This design was run with a modified .lib file in place of the original IHP SG13G2 PDK's. Gate delays, capacitances and power were changed (see the excerpt below), so these are not the results of the original IHP SG13G2. The PDK's .lef, .gds and wire RC files are unchanged.

`src/rtl/tile_scheduler_pkg.sv`:
```
// rtl/tile_scheduler_pkg.sv - shared types and constants for the tile scheduler
package tile_scheduler_pkg;

    typedef logic [7:0] coord_t;
    typedef logic [3:0] data_id_t;

    typedef enum logic [2:0] {
        ST_IDLE,
        ST_ISSUE,
        ST_DRAIN,
        ST_DONE,
        ST_WAIT_LOW
    } ts_state_e;

    localparam int DEFAULT_MAX_OUTSTANDING = 4;
    localparam int OUT_CNT_W = $clog2(DEFAULT_MAX_OUTSTANDING + 1);

    function automatic int out_cnt_width(input int max_out);
        return $clog2(max_out + 1);
    endfunction

endpackage

```
`src/rtl/tile_grid_counter.sv`:
```
// rtl/tile_grid_counter.sv - row-major col/row walker over latched block bounds
module tile_grid_counter
    import tile_scheduler_pkg::*;
(
    input  logic   clk,
    input  logic   reset_n,
    input  logic   load_i,
    input  coord_t width_i,
    input  coord_t height_i,
    input  logic   adv_i,
    output coord_t col_o,
    output coord_t row_o,
    output logic   last_o
);

    coord_t width_q, height_q, col_q, row_q;
    logic   col_end, row_end;

    assign col_end = (col_q == width_q - 8'd1);
    assign row_end = (row_q == height_q - 8'd1);

    always_ff @(posedge clk or negedge reset_n) begin
        if (!reset_n) begin
            width_q  <= '0;
            height_q <= '0;
            col_q    <= '0;
            row_q    <= '0;
        end else if (load_i) begin
            // a zero-sized grid still carries one tile
            width_q  <= (width_i  == 8'd0) ? 8'd1 : width_i;
            height_q <= (height_i == 8'd0) ? 8'd1 : height_i;
            col_q    <= '0;
            row_q    <= '0;
        end else if (adv_i) begin
            if (col_end) begin
                col_q <= '0;
                row_q <= row_end ? 8'd0 : row_q + 8'd1;
            end else begin
                col_q <= col_q + 8'd1;
            end
        end
    end

    assign col_o  = col_q;
    assign row_o  = row_q;
    assign last_o = col_end && row_end;

endmodule

```
`src/rtl/tile_scheduler.sv`:
```
// rtl/tile_scheduler.sv - issues tile descriptors for one channel pass with outstanding-tile bound
module tile_scheduler
    import tile_scheduler_pkg::*;
#(
    parameter int MAX_OUTSTANDING = DEFAULT_MAX_OUTSTANDING
) (
    input  logic       clk,
    input  logic       reset_n,
    input  logic [7:0] block_width_i,
    input  logic [7:0] block_height_i,
    input  logic [3:0] data_id_i,
    input  logic       size_type_i,
    input  logic       data_prepare_i,
    output logic       tile_valid_o,
    input  logic       tile_ready_i,
    output logic [7:0] tile_col_o,
    output logic [7:0] tile_row_o,
    output logic [3:0] tile_id_o,
    output logic       tile_size_type_o,
    output logic       tile_last_o,
    input  logic       pe_done_i,
    output logic       loop_finished_o,
    output logic       busy_o,
    output logic       err_o
);

    localparam int CNT_W = out_cnt_width(MAX_OUTSTANDING);
    localparam logic [CNT_W-1:0] MAX_CNT = CNT_W'(MAX_OUTSTANDING);

    ts_state_e        state_q, state_d;
    logic [CNT_W-1:0] out_cnt_q, out_cnt_d;
    logic             err_q, err_d;
    data_id_t         id_q;
    logic             size_q;
    logic             load, hs, grid_last;
    coord_t           col, row;

    assign load = (state_q == ST_IDLE) && data_prepare_i;
    // valid depends on state and counter only, never on ready
    assign tile_valid_o = (state_q == ST_ISSUE) && (out_cnt_q != MAX_CNT);
    assign hs = tile_valid_o && tile_ready_i;

    tile_grid_counter u_grid (
        .clk      (clk),
        .reset_n  (reset_n),
        .load_i   (load),
        .width_i  (block_width_i),
        .height_i (block_height_i),
        .adv_i    (hs),
        .col_o    (col),
        .row_o    (row),
        .last_o   (grid_last)
    );

    always_comb begin
        out_cnt_d = out_cnt_q;
        err_d     = err_q;
        if (hs && !pe_done_i) begin
            out_cnt_d = out_cnt_q + 1'b1;
        end else if (!hs && pe_done_i) begin
            if (out_cnt_q == '0) err_d = 1'b1;
            else                 out_cnt_d = out_cnt_q - 1'b1;
        end
    end

    always_comb begin
        state_d = state_q;
        case (state_q)
            ST_IDLE:     if (data_prepare_i) state_d = ST_ISSUE;
            ST_ISSUE:    if (hs && grid_last) state_d = ST_DRAIN;
            ST_DRAIN:    if (out_cnt_d == '0) state_d = ST_DONE;
            ST_DONE:     state_d = ST_WAIT_LOW;
            ST_WAIT_LOW: if (!data_prepare_i) state_d = ST_IDLE;
            default:     state_d = ST_IDLE;
        endcase
    end

    always_ff @(posedge clk or negedge reset_n) begin
        if (!reset_n) begin
            state_q   <= ST_IDLE;
            out_cnt_q <= '0;
            err_q     <= 1'b0;
            id_q      <= '0;
            size_q    <= 1'b0;
        end else begin
            state_q   <= state_d;
            out_cnt_q <= out_cnt_d;
            err_q     <= err_d;
            if (load) begin
                id_q   <= data_id_i;
                size_q <= size_type_i;
            end
        end
    end

    assign tile_col_o       = col;
    assign tile_row_o       = row;
    assign tile_id_o        = id_q;
    assign tile_size_type_o = size_q;
    assign tile_last_o      = tile_valid_o && grid_last;
    assign loop_finished_o  = (state_q == ST_DONE);
    assign busy_o           = (state_q == ST_ISSUE) || (state_q == ST_DRAIN);
    assign err_o            = err_q;

endmodule

```
`config.mk`:
```
export PLATFORM = ihp-sg13g2
export DESIGN_NAME = tile_scheduler
export DESIGN_NICKNAME = d
export VERILOG_FILES = /design/src/rtl/tile_scheduler_pkg.sv /design/src/rtl/tile_grid_counter.sv /design/src/rtl/tile_scheduler.sv
export SDC_FILE = /design/constraint.sdc
export NUM_CORES = 1
export LEC_CHECK = 0
export ABC_AREA = 1
export BUFFER_PORTS_ARGS = -buffer_cell sg13g2_buf_2
export CAP_MARGIN = 20
export CORE_MARGIN = 25
export CORE_UTILIZATION = 25
export DETAILED_ROUTE_END_ITERATION = 16
export GPL_TIMING_DRIVEN = 0
export LIB_FILES = /design/modified/sg13g2_stdcell_typ_1p20V_25C.lib
export MAX_ROUTING_LAYER = Metal4
export PLACE_DENSITY = 0.39
export SKIP_CTS_REPAIR_TIMING = 1
export SLEW_MARGIN = 10
export SYNTH_ARGS = -nofsm -noshare
export SYNTH_HDL_FRONTEND = slang
export SYNTH_SLANG_ARGS = --single-unit
export TNS_END_PERCENT = 5
```
`constraint.sdc`:
```
create_clock -name clk -period 4.6 [get_ports clk]
set_input_delay 0.69 -clock clk [delete_from_list [all_inputs] [get_ports clk]]
set_output_delay 0.69 -clock clk [all_outputs]
set_load 0.01 [all_outputs]
```
`ihp-sg13g2_excerpts/config.mk`:
```
# Some lines of ihp-sg13g2/config.mk
# A value set with ?= is a default, which the design's own settings replace.
export DONT_USE_CELLS += \
sg13g2_lgcp_1 \
sg13g2_sighold \
sg13g2_slgcp_1 \
sg13g2_dfrbp_2
export MIN_ROUTING_LAYER    ?= Metal2
export MAX_ROUTING_LAYER    ?= Metal5
```
`ihp-sg13g2_excerpts/tech.lef`:
```
# Some lines of ihp-sg13g2/lef/sg13g2_tech.lef
LAYER Metal1
  TYPE ROUTING ;
  DIRECTION HORIZONTAL ;
  PITCH 0.42 ;
  WIDTH 0.16 ;
END Metal1
LAYER Metal2
  TYPE ROUTING ;
  DIRECTION VERTICAL ;
  PITCH 0.48 ;
  WIDTH 0.20 ;
END Metal2
LAYER Metal3
  TYPE ROUTING ;
  DIRECTION HORIZONTAL ;
  PITCH 0.42 ;
  WIDTH 0.20 ;
END Metal3
LAYER Metal4
  TYPE ROUTING ;
  DIRECTION VERTICAL ;
  PITCH 0.48 ;
  WIDTH 0.20 ;
END Metal4
LAYER Metal5
  TYPE ROUTING ;
  DIRECTION HORIZONTAL ;
  PITCH 0.42 ;
  WIDTH 0.20 ;
END Metal5
# Some lines of ihp-sg13g2/lef/sg13g2_stdcell.lef
SITE CoreSite
  CLASS CORE ;
  SIZE 0.48 BY 3.78 ;
END CoreSite
```
`ihp-sg13g2_excerpts/setRC.tcl`:
```
# Some lines of ihp-sg13g2/setRC.tcl
# Resistance in kohm and capacitance in pF, per um of wire. Final timing uses extracted values instead.
set_layer_rc -layer Metal2 -resistance 2.53519E-03 -capacitance 1.69121E-04
set_layer_rc -layer Metal3 -resistance 1.54329E-03 -capacitance 1.82832E-04
set_layer_rc -layer Metal4 -resistance 6.31424E-04 -capacitance 1.66454E-04
set_layer_rc -layer Metal5 -resistance 6.84051E-04 -capacitance 8.57431E-05
set_wire_rc -signal -resistance 2.07259E-03 -capacitance 1.73072E-04
set_wire_rc -clock -resistance 2.48603E-03 -capacitance 1.44812E-04
```
`ihp-sg13g2_excerpts/modified/cells.lib`:
```
/* modified .lib: these are not the original PDK's values */
/* An excerpt, not the whole library; the values are the modified ones that the flow read. It holds,
   for a selection of cell families, the type with the most total area after synthesis (run 1). It
   also covers part of the worst setup path after synthesis (run 1). Delay tables are given for some
   arcs of that path, cut to the rows and columns near its slews and loads. The other tables are
   samples, cut to their first index points. Other cells, attributes and tables are omitted. */
/* /design/modified/sg13g2_stdcell_typ_1p20V_25C.lib (modified) */
library (sg13g2_stdcell_typ_1p20V_25C) {
  delay_model : table_lookup;
  capacitive_load_unit (1,pf);
  leakage_power_unit : "1pW";
  time_unit : "1ns";
  voltage_unit : "1V";
  input_threshold_pct_fall : 50;
  input_threshold_pct_rise : 50;
  nom_voltage : 1.2;
  output_threshold_pct_fall : 50;
  output_threshold_pct_rise : 50;
  slew_lower_threshold_pct_fall : 20;
  slew_lower_threshold_pct_rise : 20;
  slew_upper_threshold_pct_fall : 80;
  slew_upper_threshold_pct_rise : 80;
  power_lut_template (POWER_7x7ds1) {
    variable_1 : input_transition_time;
    variable_2 : total_output_net_capacitance;
  }
  lu_table_template (TIMING_DELAY_7x7ds1) {
    variable_1 : input_net_transition;
    variable_2 : total_output_net_capacitance;
  }
  power_lut_template (passive_POWER_7x1ds1) {
    variable_1 : input_transition_time;
  }
  cell (sg13g2_a21oi_1) {
    area : 9.072;
    cell_leakage_power : 264.442;
    pin (Y) {
      direction : "output";
      function : "!((A1*A2)+B1)";
      timing () {
        related_pin : "A1";
        timing_sense : negative_unate;
        timing_type : combinational;
        cell_rise (TIMING_DELAY_7x7ds1) {
          index_1 ("0.0186, 0.0966");
          index_2 ("0.001, 0.0234");
          values ( \
            "0.059576, 0.226953", \
            "0.0922627, 0.268176" \
          );
        }
      }
    }
    pin (A1) {
      direction : "input";
      capacitance : 0.00283308;
      rise_capacitance : 0.00280676;
      fall_capacitance : 0.0028594;
    }
    pin (A2) {
      direction : "input";
      capacitance : 0.00286652;
      rise_capacitance : 0.00291007;
      fall_capacitance : 0.00282297;
    }
    pin (B1) {
      direction : "input";
      capacitance : 0.00270559;
      rise_capacitance : 0.00277187;
      fall_capacitance : 0.00263932;
    }
  }
  cell (sg13g2_and2_1) {
    area : 9.072;
    cell_leakage_power : 206.415;
    pin (X) {
      direction : "output";
      function : "(A*B)";
      timing () {
        related_pin : "A";
        timing_sense : positive_unate;
        timing_type : combinational;
        cell_rise (TIMING_DELAY_7x7ds1) {
          index_1 ("0.0186, 0.0966");
          index_2 ("0.001, 0.0234");
          values ( \
            "0.0735902, 0.149941", \
            "0.109321, 0.186752" \
          );
        }
      }
    }
    pin (A) {
      direction : "input";
      capacitance : 0.00205947;
      rise_capacitance : 0.00206094;
      fall_capacitance : 0.002058;
    }
    pin (B) {
      direction : "input";
      capacitance : 0.00205426;
      rise_capacitance : 0.0020975;
      fall_capacitance : 0.00201102;
    }
  }
  cell (sg13g2_buf_8) {
    area : 23.5872;
    cell_leakage_power : 1794.07;
    pin (X) {
      direction : "output";
      function : "A";
      timing () {
        related_pin : "A";
        timing_sense : positive_unate;
        timing_type : combinational;
        cell_rise (TIMING_DELAY_7x7ds1) {
          index_1 ("0.0186, 0.0966, 0.174");
          index_2 ("0.001, 0.1872");
          values ( \
            "0.0893926, 0.205938", \
            "0.149886, 0.268312", \
            "0.189242, 0.31081" \
          );
        }
      }
    }
    pin (A) {
      direction : "input";
      capacitance : 0.00745223;
      rise_capacitance : 0.0075767;
      fall_capacitance : 0.00732777;
    }
  }
  cell (sg13g2_dfrbpq_1) {
    area : 48.9888;
    cell_leakage_power : 811.72;
    pin (Q) {
      direction : "output";
      function : "IQ";
      timing () {
        related_pin : "CLK";
        timing_sense : non_unate;
        timing_type : rising_edge;
        cell_fall (TIMING_DELAY_7x7ds1) {
          index_1 ("0.0186, 0.0966, 0.174");
          index_2 ("0.001, 0.0234, 0.039");
          values ( \
            "0.209828, 0.2844, 0.331474", \
            "0.260976, 0.33572, 0.38298", \
            "0.295361, 0.370066, 0.417274" \
          );
        }
      }
    }
    pin (CLK) {
      direction : "input";
      capacitance : 0.00229883;
      rise_capacitance : 0.00246456;
      fall_capacitance : 0.00210549;
      internal_power () {
        rise_power (passive_POWER_7x1ds1) {
          index_1 ("0.0186, 0.0966, 0.174");
          values ( \
            "0.00784323, 0.00756895, 0.0075877" \
          );
        }
      }
    }
    pin (D) {
      direction : "input";
      capacitance : 0.00117828;
      rise_capacitance : 0.00116991;
      fall_capacitance : 0.00118667;
    }
    pin (RESET_B) {
      direction : "input";
      capacitance : 0.00422193;
      rise_capacitance : 0.00423017;
      fall_capacitance : 0.00421506;
    }
    ff (IQ,IQN) {
      clear : "RESET_B'";
      clocked_on : "CLK";
      next_state : "D";
    }
  }
  cell (sg13g2_inv_1) {
    area : 5.4432;
    cell_leakage_power : 129.157;
    pin (Y) {
      direction : "output";
      function : "!(A)";
      timing () {
        related_pin : "A";
        timing_sense : negative_unate;
        timing_type : combinational;
        cell_fall (TIMING_DELAY_7x7ds1) {
          index_1 ("0.0186, 0.0966, 0.174");
          index_2 ("0.001, 0.0234");
          values ( \
            "0.0252524, 0.0916282", \
            "0.0503989, 0.14967", \
            "0.0640166, 0.192907" \
          );
        }
      }
      internal_power () {
        related_pin : "A";
        rise_power (POWER_7x7ds1) {
          index_1 ("0.0186, 0.0966, 0.174");
          index_2 ("0.001, 0.0234, 0.039");
          values ( \
            "0.00133617, 0.00171823, 0.00171297", \
            "0.00133577, 0.00150555, 0.00157301", \
            "0.00149723, 0.00145653, 0.00149728" \
          );
        }
      }
    }
    pin (A) {
      direction : "input";
      capacitance : 0.00266673;
      rise_capacitance : 0.00271486;
      fall_capacitance : 0.00261861;
    }
  }
  cell (sg13g2_mux2_1) {
    area : 18.144;
    cell_leakage_power : 628.164;
    pin (X) {
      direction : "output";
      function : "(!S*A0)+(S*A1)";
      timing () {
        related_pin : "A0";
        timing_sense : positive_unate;
        timing_type : combinational;
        cell_rise (TIMING_DELAY_7x7ds1) {
          index_1 ("0.0186, 0.0966, 0.174");
          index_2 ("0.001, 0.0234");
          values ( \
            "0.12753, 0.241528", \
            "0.184858, 0.299392", \
            "0.223868, 0.339844" \
          );
        }
      }
    }
    pin (A0) {
      direction : "input";
      capacitance : 0.00275274;
      rise_capacitance : 0.00279478;
      fall_capacitance : 0.0027107;
    }
    pin (A1) {
      direction : "input";
      capacitance : 0.00285576;
      rise_capacitance : 0.00289763;
      fall_capacitance : 0.0028139;
    }
    pin (S) {
      direction : "input";
      capacitance : 0.00499981;
      rise_capacitance : 0.00504562;
      fall_capacitance : 0.00495399;
    }
  }
  cell (sg13g2_nand2_1) {
    area : 7.2576;
    cell_leakage_power : 190.115;
    pin (Y) {
      direction : "output";
      function : "!(A*B)";
      timing () {
        related_pin : "B";
        timing_sense : negative_unate;
        timing_type : combinational;
        cell_fall (TIMING_DELAY_7x7ds1) {
          index_1 ("0.0186, 0.0966");
          index_2 ("0.001, 0.0234, 0.039");
          values ( \
            "0.06907, 0.252505, 0.377962", \
            "0.117598, 0.325168, 0.45217" \
          );
        }
      }
    }
    pin (A) {
      direction : "input";
      capacitance : 0.00242418;
      rise_capacitance : 0.00245922;
      fall_capacitance : 0.00238914;
    }
    pin (B) {
      direction : "input";
      capacitance : 0.00250162;
      rise_capacitance : 0.00260067;
      fall_capacitance : 0.00240257;
    }
  }
  cell (sg13g2_nor2_1) {
    area : 7.2576;
    cell_leakage_power : 150.092;
    pin (Y) {
      direction : "output";
      function : "!(A+B)";
      timing () {
        related_pin : "B";
        timing_sense : negative_unate;
        timing_type : combinational;
        cell_rise (TIMING_DELAY_7x7ds1) {
          index_1 ("0.0186, 0.0966, 0.174");
          index_2 ("0.001, 0.0234");
          values ( \
            "0.0382792, 0.181315", \
            "0.0629838, 0.219443", \
            "0.0763281, 0.255365" \
          );
        }
      }
      internal_power () {
        related_pin : "B";
        rise_power (POWER_7x7ds1) {
          index_1 ("0.0186, 0.0966");
          index_2 ("0.001, 0.0234");
          values ( \
            "0.00176056, 0.00208986", \
            "0.00169482, 0.00189022" \
          );
        }
      }
    }
    pin (A) {
      direction : "input";
      capacitance : 0.00319271;
      rise_capacitance : 0.00316279;
      fall_capacitance : 0.00322264;
    }
    pin (B) {
      direction : "input";
      capacitance : 0.00306501;
      rise_capacitance : 0.00314241;
      fall_capacitance : 0.00298761;
    }
  }
  cell (sg13g2_nor3_1) {
    area : 9.072;
    pin (Y) {
      direction : "output";
      function : "!(A+B+C)";
      timing () {
        related_pin : "B";
        timing_sense : negative_unate;
        timing_type : combinational;
        cell_rise (TIMING_DELAY_7x7ds1) {
          index_1 ("0.0966, 0.174, 0.3294");
          index_2 ("0.001, 0.0234");
          values ( \
            "0.104202, 0.322806", \
            "0.121417, 0.351144", \
            "0.144116, 0.405244" \
          );
        }
      }
      timing () {
        related_pin : "C";
        timing_sense : negative_unate;
        timing_type : combinational;
        cell_rise (TIMING_DELAY_7x7ds1) {
          index_1 ("0.0186, 0.0966");
          index_2 ("0.001, 0.0234");
          values ( \
            "0.0593676, 0.276375", \
            "0.0863222, 0.308146" \
          );
        }
      }
    }
    pin (A) {
      direction : "input";
      capacitance : 0.00316153;
      rise_capacitance : 0.00311864;
      fall_capacitance : 0.00320441;
    }
    pin (B) {
      direction : "input";
      capacitance : 0.00317337;
      rise_capacitance : 0.00316328;
      fall_capacitance : 0.00318347;
    }
    pin (C) {
      direction : "input";
      capacitance : 0.0030437;
      rise_capacitance : 0.00312499;
      fall_capacitance : 0.00296241;
    }
  }
  cell (sg13g2_o21ai_1) {
    area : 9.072;
    cell_leakage_power : 250.747;
    pin (Y) {
      direction : "output";
      function : "!((A1+A2)*B1)";
      timing () {
        related_pin : "A1";
        timing_sense : negative_unate;
        timing_type : combinational;
        cell_rise (TIMING_DELAY_7x7ds1) {
          index_1 ("0.0186, 0.0966, 0.174");
          index_2 ("0.001, 0.0234, 0.039");
          values ( \
            "0.0761993, 0.254935, 0.377322", \
            "0.108697, 0.291876, 0.414586", \
            "0.129828, 0.323492, 0.446651" \
          );
        }
      }
    }
    pin (A1) {
      direction : "input";
      capacitance : 0.00333783;
      rise_capacitance : 0.00342954;
      fall_capacitance : 0.00324613;
    }
    pin (A2) {
      direction : "input";
      capacitance : 0.00330719;
      rise_capacitance : 0.00349226;
      fall_capacitance : 0.00312212;
    }
    pin (B1) {
      direction : "input";
      capacitance : 0.00317753;
      rise_capacitance : 0.00326662;
      fall_capacitance : 0.00308844;
    }
  }
  cell (sg13g2_xnor2_1) {
    area : 14.5152;
    cell_leakage_power : 350.581;
    pin (Y) {
      direction : "output";
      function : "!(A^B)";
      timing () {
        related_pin : "A";
        timing_sense : non_unate;
        timing_type : combinational;
        cell_rise (TIMING_DELAY_7x7ds1) {
          index_1 ("0.0186, 0.0966, 0.174");
          index_2 ("0.001, 0.0234");
          values ( \
            "0.0745227, 0.255389", \
            "0.112255, 0.299459", \
            "0.135695, 0.337523" \
          );
        }
      }
    }
    pin (A) {
      direction : "input";
      capacitance : 0.00607153;
      rise_capacitance : 0.00610738;
      fall_capacitance : 0.00603569;
    }
    pin (B) {
      direction : "input";
      capacitance : 0.00549537;
      rise_capacitance : 0.00551838;
      fall_capacitance : 0.00547237;
    }
  }
}
```
(results with the modified .lib)
== Use of the excerpt's cells after synthesis (run 1) ==
Cells by type
  dfrbpq_1: number 44, area 2155.5 µm²
  nor2_1: number 89, area 645.9 µm²
  nor3_1: number 36, area 326.6 µm²
  inv_1: number 50, area 272.2 µm²
  mux2_1: number 11, area 199.6 µm²
  a21oi_1: number 21, area 190.5 µm²
  xnor2_1: number 8, area 116.1 µm²
  o21ai_1: number 9, area 81.6 µm²
  nand2_1: number 8, area 58.1 µm²
  and2_1: number 5, area 45.4 µm²
  buf_8: number 1, area 23.6 µm²
  other types (14): number 67, area 702.1 µm²
  all cells: number 349, area 4817.1 µm²

== Worst setup path after synthesis (run 1), arc by arc ==
Ideal clock, no wire load.
Start of the path
  path kind: reg2out
  launch clock arrival: 0.0000 ns
Arc by arc
  dfrbpq_1: arc CLK->Q, transitions rise->fall, input slew 0.0000 ns, output load 0.0123 pF, cell delay 0.2351 ns
  nor2_1: arc A->Y, transitions fall->rise, input slew 0.0636 ns, output load 0.0059 pF, cell delay 0.0918 ns
  inv_1: arc A->Y, transitions rise->fall, input slew 0.0800 ns, output load 0.0057 pF, cell delay 0.0643 ns
  nor3_2: arc C->Y, transitions fall->rise, input slew 0.0448 ns, output load 0.0121 pF, cell delay 0.1134 ns
  inv_1: arc A->Y, transitions rise->fall, input slew 0.1234 ns, output load 0.0060 pF, cell delay 0.0793 ns
  nor2_1: arc B->Y, transitions fall->rise, input slew 0.0554 ns, output load 0.0121 pF, cell delay 0.1241 ns
  inv_1: arc A->Y, transitions rise->fall, input slew 0.1308 ns, output load 0.0059 pF, cell delay 0.0811 ns
  nor3_1: arc C->Y, transitions fall->rise, input slew 0.0569 ns, output load 0.0032 pF, cell delay 0.0938 ns
  nor2_1: arc A->Y, transitions rise->fall, input slew 0.0917 ns, output load 0.0032 pF, cell delay 0.0613 ns
  nor2_1: arc A->Y, transitions fall->rise, input slew 0.0382 ns, output load 0.0055 pF, cell delay 0.0806 ns
  nand2_1: arc B->Y, transitions rise->fall, input slew 0.0742 ns, output load 0.0064 pF, cell delay 0.1517 ns
  nor3_1: arc B->Y, transitions fall->rise, input slew 0.1127 ns, output load 0.0100 pF, cell delay 0.1965 ns
End of the path
  arrival: 1.3731 ns
  data required time: 3.9100 ns
  path slack: 2.5369 ns

(results with the modified .lib)
==> results of run 1 <==
[worst max-delay path by stage]
| stage | to | depth (start not counted) |
|---|---|---|
| after floorplan | tile_last_o | 11 |
| after global placement | tile_last_o | 12 |
| after detailed placement | u_grid.row_o[7] | 12 |
| after CTS | u_grid.row_o[6] | 16 |
| after global routing | u_grid.row_o[6] | 16 |
| final | u_grid.row_o[6] | 16 |
[sequential cells by signal (all words and copies together) (netlist names)]
| name | flops |
|---|---|
| u_grid.col_o | 8 |
| u_grid.height_q | 8 |
| u_grid.row_o | 8 |
| u_grid.width_q | 8 |
| tile_id_o | 4 |
| out_cnt_q | 3 |
| state_q | 3 |
| err_o | 1 |
| tile_size_type_o | 1 |
[power groups by stage]
stage | combinational (mW) | clock (mW) | sequential [mW]
after floorplan | 0.380 | 0 | 0.625
after global placement | 0.567 | 0 | 0.634
after detailed placement | 0.581 | 0 | 0.634
after CTS | 0.582 | 0.185 | 0.628
after global routing | 0.658 | 0.202 | 0.644
final | 0.566 | 0.176 | 0.624
[routing by layer]
layer	wire, um	vias to the layer above
Metal5	0	-
Metal4	72	0
Metal3	4760	7
Metal2	5790	971
Metal1	-	1289
[critical path, stage by stage (launching register included)]
cell and delay [ns]:
dfrbpq_1 0.32, nor3_2 0.21, nand2_2 0.16, nor2_2 0.14, inv_2 0.09, nor2_2 0.07, nor2_1 0.06, nor2b_2 0.05
nor2_1 0.05, nor2_2 0.08, nand2_2 0.20, a21oi_2 0.17, buf_1 0.41, buf_8 0.28, buf_1 0.40, a21oi_2 0.17
inv_2 0.05
[area by class of cell]
cell class / count / area, um^2 / share of cell area
plain buffers: 5 / 54.4 / 0.00984
multi-input cells: 240 / 2260 / 0.409
clock buffers: 13 / 167 / 0.0302
repair buffers: 63 / 550 / 0.0993
flip-flops and latches: 44 / 2160 / 0.390
inverters: 60 / 345 / 0.0623
[cell usage after synthesis (all sizes together)]
library cell / number / share of area
nor2: 94 / 0.15
inv: 60 / 0.072
dfrbpq: 44 / 0.45
nor3: 39 / 0.078
a21oi: 29 / 0.064
nor2b: 24 / 0.047
mux2: 11 / 0.041
nand2: 10 / 0.017
o21ai: 9 / 0.017
xnor2: 8 / 0.024
and2: 5 / 0.0094
buf: 5 / 0.011
xor2: 4 / 0.012
a22oi: 3 / 0.0068
nand3: 2 / 0.0038
a21o: 1 / 0.0026
nor4: 1 / 0.0023
[logic make-up (layout without fill, tap and decap cells)]
group                  count (synthesis)  count (layout)  share of synthesized area
AO/OA/AOI/OAI                         42              42                     0.0900
multiplexers                          11              11                     0.0414
XOR/XNOR                              12              12                     0.0362
flip-flops                            44              44                      0.447
buffers and inverters                 65             141                     0.0829
AND/OR/NAND/NOR                      175             175                      0.302
==> qor.yml, run 1 <==
final_layout:
  nFillCells: 1319
  nets: 449
  utilization: 0.294
  syn2layout_area_growth_pct: 14.9
  final_common_cell: "nor2_1"
  n_antenna_cell: 0
  mostFrequentLayoutCells: "nor2_1 (89), buf_2 (56), inv_1 (50), dfrbpq_1 (44), nor3_1 (36)"
  final_area_um2: 5530
  layout.cells.non_filler: 425
  drive_gt1_frac: 0.226
sta:
  slew_headroom: 0.822
  finalCritPeriodShare: 0.666
  fmax_ghz: 0.327
  rsz0062_at_grt: "no"
  min_period_ns: 3.06
  timing.hold.ws_ns: 0.409
  tightestPinTransition_ns: 0.445
  slew_viol_final: 0
  fin_ws_ns: 1.54
  drv_fanout: 0
  hold_viol_final: 0
  setup_violations: 0
  fin_skew_ns: 0.00814
  timing.setup.tns_ns: 0
placed_design:
  hpwlAfterDp_um: 8700
  dp_slack_ns: 1.33
  dp_cells: 412
  gp_congestion: 0.589
  post_dp_cell_area_um2: 5370
  io_buffers: 51
worst_setup_path:
  r2r_setup_slack_ns: 1.54
  path_class: "register to register"
  cp.arrival_ns: 3.29
  reg2reg_to: "u_grid.row_o[6]"
  crit_start: "u_grid.width_q[1]"
  worstSetupEndpointType: "register"
  critPathLaunchType: "register"
  r2r-start: "u_grid.width_q[1]"
  cp_max_fo: 8
  worstPathRequired_ns: 4.83
  r2r_cells: 16
global_routing:
  grt_pass1_wl_um: 16300
  use_metal3: 0.0658
  grt_pass1_vias: 2419
  grt_usage: 0.0575
  grt_util_metal4: 0
  grt_max_degree: 9
  grt_overflow_total: 0
  metal2_usage: 0.104
  grt.busiest_layer: "Metal2"
  antenna_found_initial: 0
route:
  drt_wl_total_um: 10600
  drc_errors: 0
  final_antenna_net_count: 0
  dr.pass1.iters: 4
  vias: 2267
  vias_per_cell: 5.33
  drt_iter0_drc: 67
  wire_per_inst_um: 25.0
floorplanning:
  tap_cells: 0
  die_area_um2: 35600
  rows: 36
  ios: 52
  initial_core_util: 0.256
  fp.dieW_um: 189
  core-area_um2: 18800
  dieHeight_um: 189
power_and_ir_drop:
  p_int_mw: 0.854
  power.density_nw_per_um2: 247
  p_sw_mw: 0.510
  leakage_nw: 1080
  power_mw: 1.37
  comb_power_share: 0.415
  p_sw_frac: 0.374
  ir_drop_mv: 2.49
  clockPowerShare: 0.129
  seqPwrFrac: 0.457
cts:
  root_buffer: "buf_4"
  cts_buffers: 9
  clk_path_buf_depth: 2
  path_clk_slew_ns: 0.07
  insertion_delay_ns: 0.39
  cts_tree: "done"
  cts_sinks: 44
  htree_levels: 3
hold_path:
  worst_hold_path.num_cells: 2
  hp-start: "err_o"
  hold_end: "err_o"
  worstHoldPathType: "register to register"
synth:
  yosysUniqueCellTypes: 25
  syn_area_per_cell_um2: 13.8
  ys_ff_latch: 44
  ys_seq_area_frac: 0.447
  synth.net_count: 375
  yosys_warnings: 1
  mappedNetlistArea_um2: 4820
  netlist_instances: 349
status:
  status: "completed"
flow_run:
  maxCapViolations: 0
No activity file was read; power rests on OpenSTA's default activity.
==> run 2: changes to the inputs <==
--- a/config.mk
+++ b/config.mk
@@ -5,7 +5,7 @@
 export SDC_FILE = /design/constraint.sdc
 export NUM_CORES = 1
 export LEC_CHECK = 0
-export ABC_AREA = 1
+export ABC_AREA = 0
 export BUFFER_PORTS_ARGS = -buffer_cell sg13g2_buf_2
 export CAP_MARGIN = 20
 export CORE_MARGIN = 25
@@ -14,7 +14,7 @@
 export GPL_TIMING_DRIVEN = 0
 export LIB_FILES = /design/modified/sg13g2_stdcell_typ_1p20V_25C.lib
 export MAX_ROUTING_LAYER = Metal4
-export PLACE_DENSITY = 0.39
+export PLACE_DENSITY = 0.41
 export SKIP_CTS_REPAIR_TIMING = 1
 export SLEW_MARGIN = 10
 export SYNTH_ARGS = -nofsm -noshare
==> constraint.sdc (replaced) <==
create_clock -name clk -period 2.45 [get_ports clk]
set_input_delay 0.3675 -clock clk [delete_from_list [all_inputs] [get_ports clk]]
set_output_delay 0.3675 -clock clk [all_outputs]
set_load 0.01 [all_outputs]
(results with the modified .lib)
==> run 2 against run 1 <==
The run now ends with negative setup slack unresolved. First-iteration DRC count down 22%. Synthesized area down 5.8%. Final area down 0.75%. Worst hold slack worse by 0.17 ns. Register-to-register slack worse by 1.5 ns. Power up 56%. Clock-buffer cell count unchanged. Core utilization up 1.6 points. Cell count down 15%. Critical endpoint is now tile_last_o. Largest power group unchanged.
==> qor.yml, run 2 <==
status:
  status: "finished, violations left"
  violations: "negative setup slack"
global_routing:
  grt_overflow_total: 0
  grt_pass1_wl_um: 16100
  grt_max_degree: 9
  antenna_found_initial: 0
  grt_pass1_vias: 2303
  grt_usage: 0.0593
placed_design:
  dp_cells: 328
  io_buffers: 51
  hpwlAfterDp_um: 8210
  gp_congestion: 0.588
worst_setup_path:
  critPathLaunchType: "register"
  path_class: "register to primary output"
  cp_max_fo: 3
  r2r_cells: 9
  r2r_setup_slack_ns: 0.08
  reg2reg_to: "u_grid.row_o[3]"
  r2r-start: "u_grid.col_o[7]"
  worstPathRequired_ns: 2.08
  worstSetupEndpointType: "primary output"
  cp.arrival_ns: 2.09
cts:
  cts_sinks: 44
  cts_tree: "done"
  path_clk_slew_ns: 0.08
  clk_path_buf_depth: 2
  htree_levels: 3
  cts_buffers: 9
  root_buffer: "buf_4"
  insertion_delay_ns: 0.39
power_and_ir_drop:
  power.density_nw_per_um2: 388
  ir_drop_mv: 2.57
  leakage_nw: 1010
final_layout:
  final_common_cell: "buf_2"
  layout.cells.non_filler: 362
  utilization: 0.310
  n_antenna_cell: 0
  drive_gt1_frac: 0.265
  syn2layout_area_growth_pct: 21.1
  nets: 386
  mostFrequentLayoutCells: "buf_2 (58), buf_1 (36), nor2_1 (29), dfrbpq_1 (29), mux2_1 (23)"
synth:
  netlist_instances: 264
  syn_area_per_cell_um2: 17.2
  yosysUniqueCellTypes: 31
  yosysTopAreaCell: "dfrbpq_1"
  yosys_warnings: 1
  synth.net_count: 290
  ys_ff_latch: 44
  synth_area_leaders: "dfrbpq_1 (48%), mux2_1 (9.2%), nor2_1 (4.6%)"
  synth_top_area_frac: 0.475
  synthFlopType: "dfrbpq_1"
  synth_commonest_cells: "dfrbpq_1 (44), nor2_1 (29), mux2_1 (23)"
  yosysMostFrequentCell: "dfrbpq_1"
  mappedNetlistArea_um2: 4540
  ys_seq_area_frac: 0.475
sta:
  hold_viol_final: 0
  slew_viol_final: 0
  timing.setup.tns_ns: -0.00558
  tightestPinTransition_ns: 0.492
  setup_violations: 1
  fin_skew_ns: 0.00902
  finalCritPeriodShare: 1.00
  min_period_ns: 2.46
  slew_headroom: 0.804
  fin_ws_ns: -0.00558
  fmax_ghz: 0.407
  rsz0062_at_grt: "yes"
  drv_fanout: 0
floorplanning:
  initial_core_util: 0.256
  core-area_um2: 17700
  dieHeight_um: 185
  die_area_um2: 34100
  ios: 52
  tap_cells: 0
  fp.dieW_um: 185
  rows: 35
route:
  dr.pass1.iters: 4
  wire_per_inst_um: 29.0
  final_antenna_net_count: 0
  drt_iter0_drc: 52
  vias: 2141
  drc_errors: 0
  drt_wl_total_um: 10500
  vias_per_cell: 5.91
hold_path:
  worst_hold_path.num_cells: 3
  worstHoldPathType: "input port to register"
  hold_end: "u_grid.height_q[5]"
  hp-start: "block_height_i[5]"
flow_run:
  maxCapViolations: 0
[run 2: cell count changes in the layout (fill, tap and decap cells not counted), moves of 7 or more]
| cell | previous run | this run |
|---|---|---|
| nor2_1 | 89 | 29 |
| inv_1 | 50 | 7 |
| nor3_1 | 36 | 8 |
| buf_1 | 15 | 36 |
| dfrbpq_1 | 44 | 29 |
| dfrbpq_2 | 0 | 15 |
| mux2_1 | 11 | 23 |
| nand2b_1 | 0 | 12 |
| nor2b_1 | 22 | 10 |
| inv_2 | 10 | 0 |
| a21oi_2 | 8 | 0 |
| and3_1 | 0 | 8 |
| a21oi_1 | 21 | 14 |
[run 2: power by group]
group | switching (mW) | internal, mW
registers | 0.145 | 0.922
clock network | 0.157 | 0.171
logic | 0.381 | 0.353
[run 2: cell type report]
type / instances / area [um^2]
fillers: 1220 / 12200
plain buffers: 8 / 74.4
multi-input cells: 205 / 2290
clock buffers: 13 / 167
repair buffers: 85 / 738
inverters: 7 / 38.1
flip-flops and latches: 44 / 2180
[run 2: how the worst max path moves through the flow]
stage,cells past startpoint,endpoint,start,slack [ns]
after global routing,6,tile_last_o,u_grid.width_q[0],-0.19
after detailed placement,9,u_grid.row_o[6],u_grid.col_o[7],-0.23
final,7,tile_last_o,u_grid.height_q[3],-0.006
after global placement,7,u_grid.row_o[7],u_grid.col_o[7],-0.1
after CTS,6,tile_last_o,u_grid.height_q[1],-0.40
after floorplan,8,u_grid.row_o[2],u_grid.col_o[7],0.36
[run 2: through the flow]
| step | area (um^2) | hold slack [ns] | worst slack (ns) | total power, mW |
|---|---|---|---|---|
| floorplan | 4540 | 0.402 | 0.364 | 1.49 |
| global placement | 5000 | 0.433 | -0.0963 | 1.74 |
| detailed placement | 5090 | 0.441 | -0.226 | 1.77 |
| CTS | 5260 | 0.212 | -0.395 | 2.10 |
| global route | 5490 | 0.229 | -0.193 | 2.31 |
| finish | 5490 | 0.236 | -0.00558 | 2.13 |
[run 2: cells by family after synthesis]
| logic type | after synthesis | synth area share |
|---|---|---|
| buffers and inverters | 15 | 0.0248 |
| and+or+nand+nor | 131 | 0.281 |
| xor gates and xnor gates | 16 | 0.0512 |
| AOI/OAI and AO/OA | 35 | 0.0760 |
| muxes | 23 | 0.0920 |
| DFF | 44 | 0.475 |
[run 2: worst max-delay path: stages (launching register included)]
cell,delay [ns]
dfrbpq_2,0.29
nor4_2,0.20
buf_2,0.21
xnor2_1,0.13
a221oi_1,0.16
or4_2,0.38
nor4_2,0.13
buf_2,0.20
[run 2: layer usage]
metal / global-route usage / wire (um) / up-vias
Metal1: - / - / 1164
Metal2: 0.105 / 5860 / 965
Metal3: 0.0700 / 4580 / 12
Metal4: 0 / 52 / 0
Metal5: - / 0 / -
==> run 3: changes to the inputs <==
==> constraint.sdc (replaced) <==
create_clock -name clk -period 2.15 [get_ports clk]
set_input_delay 0.3225 -clock clk [delete_from_list [all_inputs] [get_ports clk]]
set_output_delay 0.3225 -clock clk [all_outputs]
set_load 0.01 [all_outputs]
(results with the modified .lib)
==> run 3 against run 2 <==
The flow still finishes with violations (negative setup slack). Non-clock buffer count unchanged. Power increased by 14%. Setup slack got worse by 0.26 ns. Cell count unchanged. Worst hold slack got worse by 0.045 ns. Clock-buffer cell count unchanged. Clock power increased by 14%. First-iteration DRC count increased by 5.8%. Largest cell class unchanged. Largest power group unchanged.
==> qor.yml, run 3 (same netlist as run 2, synthesis figures left out) <==
status:
  status: "finished, violations left"
  violations: "negative setup slack"
power_and_ir_drop:
  power.density_nw_per_um2: 440
  leakage_nw: 1010
  power_mw: 2.44
  ir_drop_mv: 2.51
floorplanning:
  ios: 52
  tap_cells: 0
  dieHeight_um: 185
  core-area_um2: 17700
  fp.dieW_um: 185
  rows: 35
  initial_core_util: 0.256
  die_area_um2: 34100
route:
  dr.pass1.iters: 4
  vias_per_cell: 5.91
  drc_errors: 0
  drt_wl_total_um: 10500
  vias: 2141
  drt_iter0_drc: 55
  wire_per_inst_um: 29.0
  final_antenna_net_count: 0
worst_setup_path:
  path_class: "register to primary output"
  r2r_cells: 9
  worstSetupEndpointType: "primary output"
  cp_max_fo: 3
  critPathLaunchType: "register"
  worstPathRequired_ns: 1.83
  cp.arrival_ns: 2.09
final_layout:
  utilization: 0.312
  n_antenna_cell: 0
  nFillCells: 1214
  final_common_cell: "buf_2"
  nets: 386
  drive_gt1_frac: 0.279
  final_area_um2: 5540
  syn2layout_area_growth_pct: 22.0
  mostFrequentLayoutCells: "buf_2 (60), buf_1 (32), nor2_1 (29), dfrbpq_1 (29), mux2_1 (23)"
  layout.cells.non_filler: 362
sta:
  fin_skew_ns: 0.00903
  fmax_ghz: 0.415
  setup_violations: 14
  tightestPinTransition_ns: 0.366
  slew_viol_final: 0
  timing.setup.tns_ns: -1.76
  rsz0062_at_grt: "yes"
  fin_ws_ns: -0.261
  min_period_ns: 2.41
  timing.hold.ws_ns: 0.190
  hold_viol_final: 0
  slew_headroom: 0.854
  drv_fanout: 0
  finalCritPeriodShare: 1.12
placed_design:
  hpwlAfterDp_um: 8210
  dp_cells: 328
  dp_slack_ns: -0.526
  gp_congestion: 0.588
  post_dp_cell_area_um2: 5090
  io_buffers: 51
global_routing:
  grt_pass1_vias: 2303
  antenna_found_initial: 0
  grt_usage: 0.0593
  grt_pass1_wl_um: 16100
  grt_overflow_total: 0
  grt_max_degree: 9
cts:
  cts_buffers: 9
  insertion_delay_ns: 0.39
  cts_tree: "done"
  htree_levels: 3
  root_buffer: "buf_4"
  clk_path_buf_depth: 2
  path_clk_slew_ns: 0.08
  cts_sinks: 44
flow_run:
  maxCapViolations: 0
hold_path:
  worst_hold_path.num_cells: 3
  worstHoldPathType: "input port to register"
-- run 3: cell types whose count changed in the layout (fill, tap and decap cells not counted) --
cell / change
buf_1: -4
buf_2: +2
buf_4: +2
buf_16: +1
buf_8: -1
nand2_1: -1
nand2_2: +1
-- run 3: cell type report --
class | count | area (um^2) | share of cell area
repair buffers | 85 | 769 | 0.139
plain buffers | 8 | 83.5 | 0.0151
flip-flops and latches | 44 | 2180 | 0.394
clock buffers | 13 | 167 | 0.0302
multi-input cells | 205 | 2300 | 0.415
inverters | 7 | 38.1 | 0.00688
-- run 3: final timing paths --
check                                endpoint               start  slack [ns]
min                        u_grid.height_q[5]   block_height_i[5]        0.19
max in group asynchronous     u_grid.col_o[2]             reset_n        1.12
max                               tile_last_o  u_grid.height_q[3]       -0.26
min in group asynchronous  u_grid.height_q[2]             reset_n        0.46
max reg2reg                   u_grid.row_o[3]     u_grid.col_o[7]       -0.22
min reg2reg                      out_cnt_q[0]        out_cnt_q[0]        0.45
-- run 3: metal layers --
layer / wire length [um] / track usage / up-vias
Metal1: - / - / 1162
Metal2: 5850 / 0.105 / 969
Metal5: 0 / - / -
Metal4: 37 / 0 / 0
Metal3: 4610 / 0.0700 / 10
-- run 3: critical path: stages (launching register included) --
cell and delay (ns):
dfrbpq_2 0.29, nor4_2 0.20, buf_2 0.21, xnor2_1 0.13, a221oi_1 0.16, or4_2 0.38
nor4_2 0.13, buf_2 0.20
-- run 3: where the power goes --
part / switching, mW / internal [mW] / total, mW
sequential: 0.163 / 1.05 / 1.21
clock: 0.180 / 0.195 / 0.376
combinational: 0.436 / 0.411 / 0.847
total: 0.780 / 1.66 / 2.44
